**config.mk**
```make
export PLATFORM = ihp-sg13g2
export DESIGN_NAME = resource_lock_client
export DESIGN_NICKNAME = d
export VERILOG_FILES = /design/src/rtl/resource_lock_client.sv
export SDC_FILE = /design/constraint.sdc
export NUM_CORES = 1
export LEC_CHECK = 0
export BUFFER_PORTS_ARGS = -buffer_cell sg13g2_buf_1
export CORE_UTILIZATION = 56
export DETAILED_ROUTE_END_ITERATION = 8
export PLACE_DENSITY = 0.95
export SYNTH_ARGS = -nofsm -noshare
export SYNTH_HDL_FRONTEND = slang
export SYNTH_SLANG_ARGS = --single-unit
```
**constraint.sdc**
```tcl
create_clock -name clk -period 1.8 [get_ports clk]
set_input_delay 0.36 -clock clk [delete_from_list [all_inputs] [get_ports clk]]
set_output_delay 0.36 -clock clk [all_outputs]
set_load 0.01 [all_outputs]
```
**src/rtl/resource_lock_client.sv**
```systemverilog
`default_nettype none
// ============================================================================
// Module   : resource_lock_client
// Purpose  : Per-port requester for the resource pool lock. Accepts a tagged
//            job, raises req until granted, holds the granted resource for
//            a programmed number of cycles, then releases it and reports
//            completion.
// Revision : 1.0 - initial release
// ============================================================================
module resource_lock_client #(
    parameter int ID_WIDTH     = 8,
    parameter int RES_ID_WIDTH = 2,
    parameter int CNT_WIDTH    = 4
) (
    input  logic                    clk,
    input  logic                    rst,
    input  logic                    job_valid,
    output logic                    job_ready,
    input  logic [ID_WIDTH-1:0]     job_issue_id,
    input  logic [CNT_WIDTH-1:0]    job_hold_cycles,
    input  logic                    flush,
    output logic                    req,
    output logic [ID_WIDTH-1:0]     req_issue_id,
    output logic                    release_lock,
    input  logic                    grant,
    input  logic [RES_ID_WIDTH-1:0] alloc_id,
    output logic                    use_valid,
    output logic [RES_ID_WIDTH-1:0] use_res_id,
    output logic [ID_WIDTH-1:0]     use_issue_id,
    output logic                    done,
    output logic                    done_flushed,
    output logic [ID_WIDTH-1:0]     done_issue_id,
    output logic [RES_ID_WIDTH-1:0] done_res_id,
    output logic [7:0]              wait_cycles,
    output logic                    lost_grant
);

    localparam logic [1:0] c_st_idle = 2'd0;
    localparam logic [1:0] c_st_req  = 2'd1;
    localparam logic [1:0] c_st_hold = 2'd2;
    localparam logic [1:0] c_st_rel  = 2'd3;

    localparam logic [CNT_WIDTH-1:0] c_cnt_one = {{(CNT_WIDTH-1){1'b0}}, 1'b1};
    localparam logic [7:0]           c_wcnt_max = 8'hFF;

    logic [1:0]              r_state;
    logic [ID_WIDTH-1:0]     r_id;
    logic [RES_ID_WIDTH-1:0] r_res;
    logic [CNT_WIDTH-1:0]    r_cnt;
    logic [7:0]              r_wcnt;
    logic [7:0]              r_wait;
    logic                    r_flushed;
    logic                    r_lost;

    logic                    w_live;
    logic                    w_idle;
    logic                    w_req_st;
    logic                    w_hold_st;
    logic                    w_rel_st;
    logic                    w_accept;
    logic [CNT_WIDTH-1:0]    w_hold_eff;

    // Every output is forced low while reset is asserted, so the pool never
    // sees a stale req/release from a state that is about to be cleared.
    assign w_live    = !rst;
    assign w_idle    = (r_state == c_st_idle);
    assign w_req_st  = (r_state == c_st_req);
    assign w_hold_st = (r_state == c_st_hold);
    assign w_rel_st  = (r_state == c_st_rel);

    // A zero hold count still occupies the resource for one cycle.
    assign w_hold_eff = (job_hold_cycles == '0) ? c_cnt_one : job_hold_cycles;

    // A flushed job completing in REL must not chain straight into a new job.
    assign job_ready = w_live && !flush && (w_idle || (w_rel_st && !r_flushed));
    assign w_accept  = job_valid && job_ready;

    // req drops in the flush cycle itself so no grant can be taken then.
    assign req          = w_live && w_req_st && !flush;
    assign req_issue_id = (w_live && w_req_st) ? r_id : '0;

    assign use_valid    = w_live && w_hold_st;
    assign use_res_id   = use_valid ? r_res : '0;
    assign use_issue_id = use_valid ? r_id : '0;

    assign release_lock  = w_live && w_rel_st;
    assign done          = release_lock;
    assign done_flushed  = release_lock && r_flushed;
    assign done_issue_id = release_lock ? r_id : '0;
    assign done_res_id   = release_lock ? r_res : '0;

    assign wait_cycles = w_live ? r_wait : 8'd0;
    assign lost_grant  = w_live && r_lost;

    // Protocol sequencer: IDLE -> REQ -> HOLD -> REL, with REL able to
    // accept the next job directly.
    always_ff @(posedge clk) begin
        if (rst) begin
            r_state   <= c_st_idle;
            r_id      <= '0;
            r_res     <= '0;
            r_cnt     <= '0;
            r_wcnt    <= '0;
            r_wait    <= '0;
            r_flushed <= 1'b0;
            r_lost    <= 1'b0;
        end else begin
            case (r_state)
                c_st_idle: begin
                    if (w_accept) begin
                        r_id    <= job_issue_id;
                        r_cnt   <= w_hold_eff;
                        r_wcnt  <= '0;
                        r_state <= c_st_req;
                    end
                end
                c_st_req: begin
                    if (flush) begin
                        r_state <= c_st_idle;
                    end else if (grant) begin
                        r_res   <= alloc_id;
                        r_wait  <= r_wcnt;
                        r_state <= c_st_hold;
                    end else if (r_wcnt != c_wcnt_max) begin
                        r_wcnt <= r_wcnt + 8'd1;
                    end
                end
                c_st_hold: begin
                    if (!grant) begin
                        r_lost <= 1'b1;
                    end
                    r_cnt <= r_cnt - c_cnt_one;
                    if ((r_cnt == c_cnt_one) || flush) begin
                        r_flushed <= flush;
                        r_state   <= c_st_rel;
                    end
                end
                c_st_rel: begin
                    if (w_accept) begin
                        r_id    <= job_issue_id;
                        r_cnt   <= w_hold_eff;
                        r_wcnt  <= '0;
                        r_state <= c_st_req;
                    end else begin
                        r_state <= c_st_idle;
                    end
                end
                default: r_state <= c_st_idle;
            endcase
        end
    end

endmodule
`default_nettype wire
```
Word-level counts from Yosys, hierarchy flattened

Index checks and enable logic that the tools add are counted.

Input bits: 19
Logic and storage cells: 71
Bits in registers: 34
Output and inout bits: 43

Bitwise gates (word level): 2
Add/sub/neg operators: 2
Reductions and logical operators: 27
Mux-type cells: 20
Equal/unequal tests: 12

Operator list:

| kind                                                                    | number |
|---|---|
| 8-bit 2-to-1 mux                                                        | 8 |
| 8-bit one-hot mux with 2 select lines                                   | 1 |
| 2-bit 2-to-1 mux                                                        | 6 |
| 1-bit logical AND                                                       | 10 |
| 8-bit by 1-bit adder with 8-bit output, second input constant           | 1 |
| 4-bit 2-to-1 mux                                                        | 2 |
| 2-bit by 1-bit inequality test with 1-bit output, second input constant | 4 |
| 8-bit inequality test, second input constant                            | 1 |
| 2-bit one-hot mux with 4 select lines                                   | 1 |
| 4-bit one-hot mux with 2 select lines                                   | 1 |
| 2-bit AND reduction                                                     | 4 |
| 3-bit AND reduction                                                     | 2 |
| 5-bit AND reduction                                                     | 1 |
| 2-bit equality test, second input constant                              | 2 |
| 4-bit by 1-bit equality test with 1-bit output, second input constant   | 1 |
| 4-bit zero test                                                         | 1 |
| 2-bit inequality test, second input constant                            | 2 |
| 2-bit nonzero test                                                      | 2 |
| 4-bit by 1-bit subtractor with 4-bit output, second input constant      | 1 |
| 1-bit zero test                                                         | 3 |
| 3-bit inequality test, second input constant                            | 1 |
| 2-bit by 1-bit equality test with 1-bit output, second input constant   | 1 |
| 2-bit zero test                                                         | 1 |
| 1-bit logical OR                                                        | 2 |
| 3 further kinds                                                         | 4 |

Longest topological paths before layout

Gate-level depths: netlist (run 1).

Depth in word-level cells: 7
Mapped depth: 7
Gate-level depth less buffers: 5

Least setup slack after synthesis (run 1)

Ideal clock, no wire load.

Path kind: in2reg
From: in rst
To: reg r_cnt[1]
Data required time: 1674 ps
Stages: 7
Library setup time: 126 ps
Setup slack: 566 ps
Data arrival time: 1108 ps
Path buffers: 2
Path through: buf_4 > or2_1 > a21oi_1 > and2_1 > buf_2 > a221oi_1 > a21oi_1

Longest elaborated chain between the ends: 6

Ends and longest elaborated chain:

| what                                                       | RTL line | RTL |
|---|---|---|
| from (decl)                                                | 16       | `input logic rst,` |
| 1-bit zero test                                            | 65       | `assign w_live = !rst;` |
| 1-bit logical AND (2 in series)                            | 75       | `assign job_ready = w_live && !flush && (w_idle \|\| (w_rel_st && !r_flushed));` |
| net job_ready                                              | 18       | `output logic job_ready,` |
| 1-bit logical AND                                          | 76       | `assign w_accept = job_valid && job_ready;` |
| 2-bit by 1-bit inequality test with 1-bit output (no line) | --       |  |
| 2-bit AND reduction (no line)                              | --       |  |
| to (signal assigned)                                       | 112      | `r_cnt <= w_hold_eff;` |
| to (signal assigned)                                       | 132      | `r_cnt <= r_cnt - c_cnt_one;` |
| to (signal assigned)                                       | 141      | `r_cnt <= w_hold_eff;` |
| to (decl)                                                  | 49       | `logic [CNT_WIDTH-1:0] r_cnt;` |

The timed path passes the listed nets, and every way through them passes these cells.
A chain may end at the register's enable or synchronous reset.

Final worst setup path (run 1)

From: in rst
To: out done_issue_id[0]

Longest elaborated chain between the ends: 3

Ends and longest elaborated chain:

| what              | RTL line | RTL |
|---|---|---|
| 1-bit zero test   | 65       |  |
| 1-bit logical AND | 86       | `assign release_lock = w_live && w_rel_st;` |
| 8-bit 2-to-1 mux  | 89       | `assign done_issue_id = release_lock ? r_id : '0;` |
| to (decl)         | 32       | `output logic [ID_WIDTH-1:0] done_issue_id,` |

No other way between the ends.

==> impl_results.md, run 1 <==
* Post-CTS sizing at 0
* GR Util All Layers at 8.327%
* Hold Path End: r_id[5]
* Register area at about 1700 µm²
* Cell mode on critical path: buf_1
* Total global routing overflow at 0
* Final min period at between 1 and 1.5 ns
* Most frequent cells in the layout: buf_1 (77), nand2_1 (43), nor2_1 (35)
* TritonRoute pass-1 iters at 4
* Hold Vio Cnt, Final at 0
* Worst-path clk slew at around 0.040 ns
* IO Pins at slightly above 60
* Layout Skew at 0.006417 ns
* Synth Area per Inst at 14.80 µm²
* Critical path class: input port to primary output
* Final period utilization at 79.83%
* WL/cell at about 21 µm
* Crit-path leading delay family: buffers and inverters
* Synth area leader: dfrbpq_1
* Synthesized area at 3300 µm²
* Routed Metal4 length at 332 µm
* R2r startpoint: r_wcnt[0]
* Crit-path cells: buf_1 -> inv_1 -> buf_1 -> nand2_1 -> nor2_1 -> buf_1
* Die area at 12,490 µm²
* CP bufs+invs at 4
* Final setup violation count at 0
* RSZ-0062 raised after global routing: false
* Antenna violations before repair at 0
* Sequential fraction of the synthesis area at between 50% and 60%
* Fillers at 248
* Critical path arrival at 1.08 ns
* Row cnt at 19
* CORE AREA at 5481 µm²
* Worst hold path depth at 3
* Via Count at 1,863
* First-pass GRT wire length at approximately 11,000 µm
* Initial detailed-routing violation count at 204
* Clock latency on the worst-skew pair at 0.22 ns
* Slew @ Worst Pin at approximately 0.28 ns
* DR vias/cell at approximately 5.5
* Final slew viol count at 0
* Max_slew headroom at about 89%
* Cells after Synth at 223
* Metal2 WL at 3948 µm
* Max-cap violation count at 0
* Clock sinks at 34
* CP max stage delay at 0.16 ns
* Num tapcells at 0
* Worst r2r path cells at 5
* Metal3 WL at 2924 µm
* Prevailing post-synth register cell: dfrbpq_1
* Flops & latches, synth at 34
* Startpoint Class: input port
* Hold Crit Class: input port to flip-flop
* Ant diodes at 0
* Remaining DRCs at 0
* Largest net degree at the start of global routing at 9
* Largest cells by area after synthesis: dfrbpq_1 (50%), nand2_1 (9.5%), nor2_1 (7.7%)
* Maximum VDD drop at 2.777 mV
* Area delta synth->final at 26.61%
* Placer congestion estimate at between 0.4 and 0.5
* Layout cell share with drive strength beyond 1 at 3.550%
* Setup_tns at 0 ns
* WP data required at 1.44 ns
* CP Depth at 6
* PwrDens at approximately 360 nW/µm²
* CTS tree: built
* Clk buf depth at 2
* Post-CTS setup buffers at 0
* ANT nets after route at 0
* Status: complete, no violations
* IO Port Bufs at slightly above 60
* CP max FO at 6
* Synth cell types at 27
* Commonest non-fill, non-tap cell in the layout: buf_1
* Die width at 111.8 µm
* Final Total Pwr at 1.508 mW
* Leakage at 99.06 nW
* Reg2Reg Capture Point: r_wcnt[0]
* Routed wire length at between 7000 and 8000 µm
* Number of global-route vias before repair at approximately 1.8k
* Num CTS Buffers at 9
* Area of the multi-input gates at 1511 µm²
* Top cell type's share of synthesized area at 50.47%
* Yosys warning total at 1
* Final Util at 76.23%
* Post-CTS Hold Buffers at 0
* Fmax at 696.0 MHz
* CTS H-Tree Depth at 3
* FF-to-FF setup slack at 0.45 ns
* Crit. End Element: primary output
* Initial Util at roughly 60%
* Post-detail-place hpwl at 5781 µm
* Critical-path top delay cell: buf_1
* Max layer used: Metal4
* Min-Delay Startpoint: job_issue_id[5]
* Max-fanout violation count at 0
* Root buffer cell: buf_4
* Final Net Count at 353
* Height of the die at 111.8 µm
==> cell usage after synthesis (2+ instances only) <==
library cell / number
and2_1: 10
buf_2: 2
nand3_1: 2
and3_1: 2
nand4_1: 3
or2_1: 2
a221oi_1: 3
nor2_1: 35
dfrbpq_1: 34
mux2_1: 2
a22oi_1: 2
nor2b_1: 11
buf_1: 7
o21ai_1: 12
nor4_1: 3
a21oi_1: 25
nand2_1: 43
nand3b_1: 2
inv_1: 6
nor3_2: 2
nor3_1: 9
==> area by class of cell <==
type                       instances  area share, %
clock buffer                       9          3.126
clock inverter                     6         0.7816
inverter                           6         0.7816
multi-input combinational        172          36.17
sequential                        34          39.86
tie                               34          5.905
timing repair buffer              77          13.37
==> worst max path at each step <==
stage / slack, ns / start / end
after global placement: 0.38 / flush / r_cnt[2]
after global routing: 0.29 / rst / done_issue_id[0]
after CTS: 0.38 / rst / done_issue_id[0]
after floorplan: 0.57 / rst / r_cnt[1]
final: 0.36 / rst / done_issue_id[0]
after detailed placement: 0.30 / flush / r_cnt[2]
==> worst register-to-register path: stages (launching register included) <==
cell	delay [ns]
dfrbpq_1	0.26
and4_1	0.25
nand4_1	0.19
a22oi_1	0.28
mux2_1	0.17
and2_1	0.09
==> sequential cells by signal, summed over array words and instances, names as in the netlist <==
| signal | flops |
|---|---|
| r_wait | 8 |
| r_flushed | 1 |
| r_state | 2 |
| r_id | 8 |
| r_res | 2 |
| r_wcnt | 8 |
| r_cnt | 4 |
| r_lost | 1 |
==> logic make-up after synthesis <==
group	synth area share [%]
DFF	50.47
AOI/OAI and AO/OA	12.53
muxes	1.100
buffers and inverters	3.518
and+or+nand+nor	32.16
other	0.2199
==> metrics by stage <==
stage               std cells  area (µm²)  hold WS (ns)  setup WS [ns]
CTS                       338        4179        0.2849         0.3763
floorplan                 256        3540        0.2757         0.5663
global route              338        4179        0.2691         0.2937
global placement          323        4015        0.2864         0.3786
detailed placement        323        4015        0.2898         0.2971
finish                    338        4179        0.2951         0.3631
==> where the power goes <==
| part | internal [mW] | switching, mW | total, mW |
|---|---|---|---|
| Combinational | 0.0238 | 0.0518 | 0.0756 |
| Sequential | 1.04 | 0.00638 | 1.05 |
| Clock | 0.193 | 0.192 | 0.385 |
==> per-layer routing <==
layer   global-route usage [%]  vias up
Metal1                       -      963
Metal2                   22.89      832
Metal3                   11.73       68
Metal4                  0.1156        0
Metal5                       0        -
No activity file was read; power rests on OpenSTA's default activity.
==> run 2: changes to the inputs <==
--- a/config.mk
+++ b/config.mk
@@ -6,9 +6,9 @@
 export NUM_CORES = 1
 export LEC_CHECK = 0
 export BUFFER_PORTS_ARGS = -buffer_cell sg13g2_buf_1
-export CORE_UTILIZATION = 56
+export CORE_UTILIZATION = 47
 export DETAILED_ROUTE_END_ITERATION = 8
-export PLACE_DENSITY = 0.95
+export PLACE_DENSITY = 0.85
 export SYNTH_ARGS = -nofsm -noshare
 export SYNTH_HDL_FRONTEND = slang
 export SYNTH_SLANG_ARGS = --single-unit
==> constraint.sdc (replaced) <==
create_clock -name clk -period 1.2 [get_ports clk]
set_input_delay 0.24 -clock clk [delete_from_list [all_inputs] [get_ports clk]]
set_output_delay 0.24 -clock clk [all_outputs]
set_load 0.01 [all_outputs]
==> run 2 against run 1 <==
Clock power is 49% higher. Design area is 5.0% higher. Critical endpoint is now req. Non-clock buffer count is 18 higher. Register-to-register slack worse by 0.36 ns. Sequential power is 50% higher. Global-route usage is 0.83 points lower. Largest cell class unchanged. Critical path type is now flip-flop to primary output. Via count is 0.16% lower. Clock-buffer cell count stayed put. Worst setup slack worse by 0.30 ns. Sequential share of layout area is 1.8 points lower. Power is 51% higher. Cell count is 5.3% higher.
==> impl_results.md, run 2 (synthesis results as in run 1) <==
* Status: complete, no violations
* Commonest non-fill, non-tap cell in the layout: buf_1
* Total global routing overflow at 0
* Max-fanout violation count at 0
* Die width at ~120 µm
* Remaining DRCs at 0
* Most frequent cells in the layout: buf_1 (84), nand2_1 (43), tiehi (34)
* Fmax at 881.5 MHz
* Num CTS Buffers at 9
* Root buffer cell: buf_4
* Clock sinks at 34
* Max_slew headroom at 90.42%
* Largest net degree at the start of global routing at 9
* Slew @ Worst Pin at ~0.24 ns
* Seq pwr share at 69.2%
* Critical path arrival at 0.89 ns
* First-pass GRT wire length at 11,710 µm
* Clock latency on the worst-skew pair at 0.22 ns
* Worst r2r path cells at 6
* Final min period at 1.134 ns
* DR vias/cell at 5.225
* Antenna violations before repair at 0
* Final Total Pwr at 2.273 mW
* Post-CTS Hold Buffers at 0
* Max-cap violation count at 0
* Number of global-route vias before repair at between 1.5k and 2k
* WL/cell at just over 20 µm
* Clk buf depth at 2
* Int Pwr at 1.898 mW
* CTS tree: built
* Die area at 14,110 µm²
* GR Util All Layers at 7.497%
* Crit. End Element: primary output
* Worst-path clk slew at 0.04 ns
* Hold Crit Class: input port to flip-flop
* Area delta synth->final at 32.93%
* Metal3 WL at 2802 µm
* Routed Metal4 length at 292 µm
* Gate power share at 5.6%
* IO Pins at 62
* ANT nets after route at 0
* Clk network pwr share at between 20% and 30%
* Routed wire length at roughly 7300 µm
* WP data required at around 0.96 ns
* Fillers at about 340
* Row cnt at 21
* Layout cell share with drive strength beyond 1 at 8.427%
* Initial Util at 49.78%
* CORE AREA at 6630 µm²
* Final Cell Area at 4387 µm²
* Final period utilization at 94.54%
* RSZ-0062 raised after global routing: true
* Ant diodes at 0
* Final slew viol count at 0
* Hold WS at ~0.17 ns
* Critical path class: flip-flop to primary output
* PwrDens at 518.1 nW/µm²
* TritonRoute pass-1 iters at 4
* P_sw at 0.3749 mW
* Final Net Count at 371
* Worst hold path depth at 3
* Startpoint Class: flip-flop
* Maximum VDD drop at 8.033 mV
* Final setup violation count at 0
* Switching Share at 16.49%
* CTS H-Tree Depth at 3
* IO Port Bufs at 61
* Via Count at between 1.5k and 2k
* Num tapcells at 0
* Initial detailed-routing violation count at between 100 and 150
* Post-detail-place hpwl at 5906 µm
* Top flop regs: r_id x8, r_wait x8, r_wcnt x8
* Placer congestion estimate at roughly 0.49
* Metal2 WL at 4238 µm
* Height of the die at between 100 and 150 µm
* Dpl cell area at 4121 µm²
* Hold Vio Cnt, Final at 0
* CP max FO at 7
* Layout Skew at 0.003705 ns
* Leakage at 157.9 nW
==> run 2: stage by stage <==
stage                     worst slack, ns  setup TNS, ns  utilization, %  instances
final                             0.06557              0           66.17        356
after global routing             -0.01213       -0.01971           66.17        356
after CTS                        0.008244              0           65.22        352
after detailed placement         0.009078              0           62.15        334
after global placement            0.04014              0           62.15        334
after floorplan                   0.08631              0               -        256
==> run 2: layout make-up <==
| type | count | area (µm²) | area share [%] |
|---|---|---|---|
| sequential | 34 | 1669 | 38.05 |
| timing repair buffer | 95 | 734.8 | 16.75 |
| multi-input combinational | 172 | 1540 | 35.11 |
| clock buffer | 9 | 130.6 | 2.978 |
| inverter | 6 | 32.66 | 0.7444 |
| tie | 34 | 246.8 | 5.624 |
| clock inverter | 6 | 32.66 | 0.7444 |
==> run 2: metal layers <==
| layer | GRT usage (%) | share of wire, % | vias up |
|---|---|---|---|
| Metal5 | 0 | 0.12 | - |
| Metal4 | 0 | 4.0 | 2 |
| Metal3 | 10.08 | 38 | 45 |
| Metal2 | 21.32 | 58 | 808 |
| Metal1 | - | - | 1005 |
==> run 2: worst max-delay path, cell delays in order (launching register included) <==
cell      delay (ns)
dfrbpq_2        0.22
nand2b_2        0.13
buf_2           0.11
nor2_1          0.10
buf_2           0.11
==> run 2: worst paths after layout <==
kind | endpoint | from | slack [ns]
hold / removal | r_id[0] | job_issue_id[0] | 0.17
hold reg to reg | r_wait[1] | r_wait[1] | 0.30
setup / recovery | req | r_state[1] | 0.07
setup reg to reg | r_wcnt[4] | r_state[1] | 0.09
==> run 2: repair_timing <==
action	in CTS	in global routing
pin swaps	0	3
gates resized for setup	4	10
endpoints found under the setup margin	20	54
setup buffers	3	4
==> run 2: power by group through the flow <==
stage	combinational, mW	clock [mW]	sequential, mW
6_report	0.126	0.574	1.57
5_1_grt	0.141	0.637	1.57
4_1_cts	0.120	0.582	1.57
3_5_place_dp	0.116	0	1.59
3_3_place_gp	0.112	0	1.59
2_1_floorplan	0.0713	0	1.59
==> run 3: changes to the inputs <==
--- a/config.mk
+++ b/config.mk
@@ -6,9 +6,9 @@
 export NUM_CORES = 1
 export LEC_CHECK = 0
 export BUFFER_PORTS_ARGS = -buffer_cell sg13g2_buf_1
-export CORE_UTILIZATION = 47
+export CORE_UTILIZATION = 56
 export DETAILED_ROUTE_END_ITERATION = 8
-export PLACE_DENSITY = 0.85
+export PLACE_DENSITY = 0.95
 export SYNTH_ARGS = -nofsm -noshare
 export SYNTH_HDL_FRONTEND = slang
 export SYNTH_SLANG_ARGS = --single-unit
==> constraint.sdc (replaced) <==
create_clock -name clk -period 1.39 [get_ports clk]
set_input_delay 0.278 -clock clk [delete_from_list [all_inputs] [get_ports clk]]
set_output_delay 0.278 -clock clk [all_outputs]
set_load 0.01 [all_outputs]
==> run 3 against run 2 <==
Worst setup slack improved by 0.035 ns. Combinational power fell by 20%. Cell count is 4.2% lower. Sequential share of layout area rose by 1.5 points. Global-route usage up 0.85 points. Register-to-register slack better by 0.02 ns. First-iteration DRC count increased by 3.2%. Core utilization rose by 11 points. Die area shrank 11%. Critical path depth unchanged. Clock power down 16%. Critical endpoint is now req_issue_id[5]. Largest power group unchanged.
==> impl_results.md, run 3 (synthesis results as in run 1) <==
* Remaining DRCs at 0
* Max-cap violation count at 0
* PwrDens at around 460 nW/µm²
* Die area at 12,490 µm²
* Hold Vio Cnt, Final at 0
* Final Total Pwr at 1.943 mW
* Post-detail-place hpwl at between 5000 and 6000 µm
* Critical-path top delay cell: dfrbpq_1
* Leakage at 91.48 nW
* Final min period at 1.289 ns
* Antenna violations before repair at 0
* CP max FO at 8
* Clk buf depth at 2
* Row cnt at 19
* Placer congestion estimate at 0.4729
* Max-fanout violation count at 0
* Status: complete, no violations
* Max_slew headroom at 88.86%
* Critical path arrival at 1.01 ns
* Hold Crit Class: input port to flip-flop
* Register area at 1666 µm²
* Layout Skew at 0.002329 ns
* Largest net degree at the start of global routing at 9
* Num tapcells at 0
* Area of the multi-input gates at 1515 µm²
* Commonest non-fill, non-tap cell in the layout: buf_1
* Fin worst setup slack at 0.1010 ns
* Hold WS at between 0.2 and 0.25 ns
* WL/cell at 20.79 µm
* Crit. End Element: primary output
* Final setup violation count at 0
* Maximum VDD drop at 4.005 mV
* First-pass GRT wire length at 11,390 µm
* Height of the die at 111.8 µm
* ANT nets after route at 0
* TritonRoute pass-1 iters at 4
* Pre-CTS setup slack at 0.09657 ns
* Final Net Count at ~360
* Via Count at around 1.9k
* Startpoint Class: flip-flop
* Num CTS Buffers at 9
* Crit-path cells: nand2b_2 -> buf_2 -> nor2_1 -> buf_1
* Crit-path leading delay family: simple AND/OR/NAND/NOR gates
* Total global routing overflow at 0
* Die width at 111.8 µm
* CP bufs+invs at 2
* Most frequent cells in the layout: buf_1 (75), nand2_1 (43), nor2_1 (34), dfrbpq_1 (34), tiehi (34)
* Clock latency on the worst-skew pair at about 0.22 ns
* Number of global-route vias before repair at 1,836
* WP data required at 1.11 ns
* Setup_tns at 0 ns
* Routed wire length at 7090 µm
* CTS tree: built
* Ant diodes at 0
* Initial Util at 60.21%
* Final slew viol count at 0
* Fmax at 775.8 MHz
* Initial detailed-routing violation count at 128
* Slew @ Worst Pin at 0.2793 ns
* Area delta synth->final at 27.65%
* CP max stage delay at about 0.23 ns
* Root buffer cell: buf_4
* Worst-path clk slew at 0.04 ns
* Top flop regs: r_id x8, r_wait x8, r_wcnt x8
* CORE AREA at around 5500 µm²
* CTS H-Tree Depth at 3
* Metal2 WL at 3896 µm
* RSZ-0062 raised after global routing: false
* Critical path class: flip-flop to primary output
* FF-to-FF setup slack at 0.11 ns
* Final period utilization at a little over 90%
* IO Pins at 62
* Layout cell share with drive strength beyond 1 at ~5.3%
* IO Port Bufs at 61
* Final Util at between 70% and 80%
* Fillers at between 200 and 300
* DR vias/cell at 5.457
* Clock sinks at 34
* Metal3 WL at between 2000 and 3000 µm
* GR Util All Layers at 8.352%
* Routed Metal4 length at 280 µm
[run 3: path summary, 6_finish.rpt]
path                    from  depth (start not counted)              end
min          job_issue_id[1]                          3          r_id[1]
min reg2reg        r_wait[6]                          2        r_wait[6]
max               r_state[1]                          4  req_issue_id[5]
max reg2reg        r_wcnt[1]                          5        r_wcnt[0]
[run 3: what timing repair did]
action / CTS / global route
gates resized for setup: 0 / 3
endpoints found under the hold margin: 0 / 0
endpoints found under the setup margin: 0 / 4
setup buffers: 0 / 0
hold buffers: 0 / 0
[run 3: area by class of cell]
cell class / count / share of cell area (%)
Timing Repair Buffer: 80 / 14.00
Tie cell: 34 / 5.857
Clock inverter: 6 / 0.7752
Inverter: 6 / 0.7752
Clock buffer: 9 / 3.101
Multi-Input combinational cell: 172 / 35.96
Sequential cell: 34 / 39.53
[run 3: layer usage]
layer / up-vias / GRT usage [%] / part of all wire, %
Metal1: 974 / - / -
Metal2: 823 / 23.01 / 55
Metal3: 64 / 11.82 / 41
Metal4: 0 / 0 / 3.9
Metal5: - / 0 / 0
[run 3: per-stage QoR]
stage          std cells  cell area, µm²
6_report             341            4213
5_1_grt              341            4213
4_1_cts              341            4206
3_5_place_dp         326            4042
3_3_place_gp         326            4042
2_1_floorplan        256            3540
[run 3: power by group]
group	internal (mW)	total [mW]	switching [mW]
Combinational	0.0327	0.101	0.0678
Clock	0.250	0.484	0.235
Sequential	1.35	1.36	0.00837
[run 3: worst reg2reg max path, delay by kind of cell, from the launching register on]
| kind | cells | stage delay (ns) |
|---|---|---|
| multiplexers | 1 | 0.16 |
| AND/OR/NAND/NOR | 3 | 0.51 |
| AO/OA/AOI/OAI | 1 | 0.27 |
| flip-flops | 1 | 0.23 |
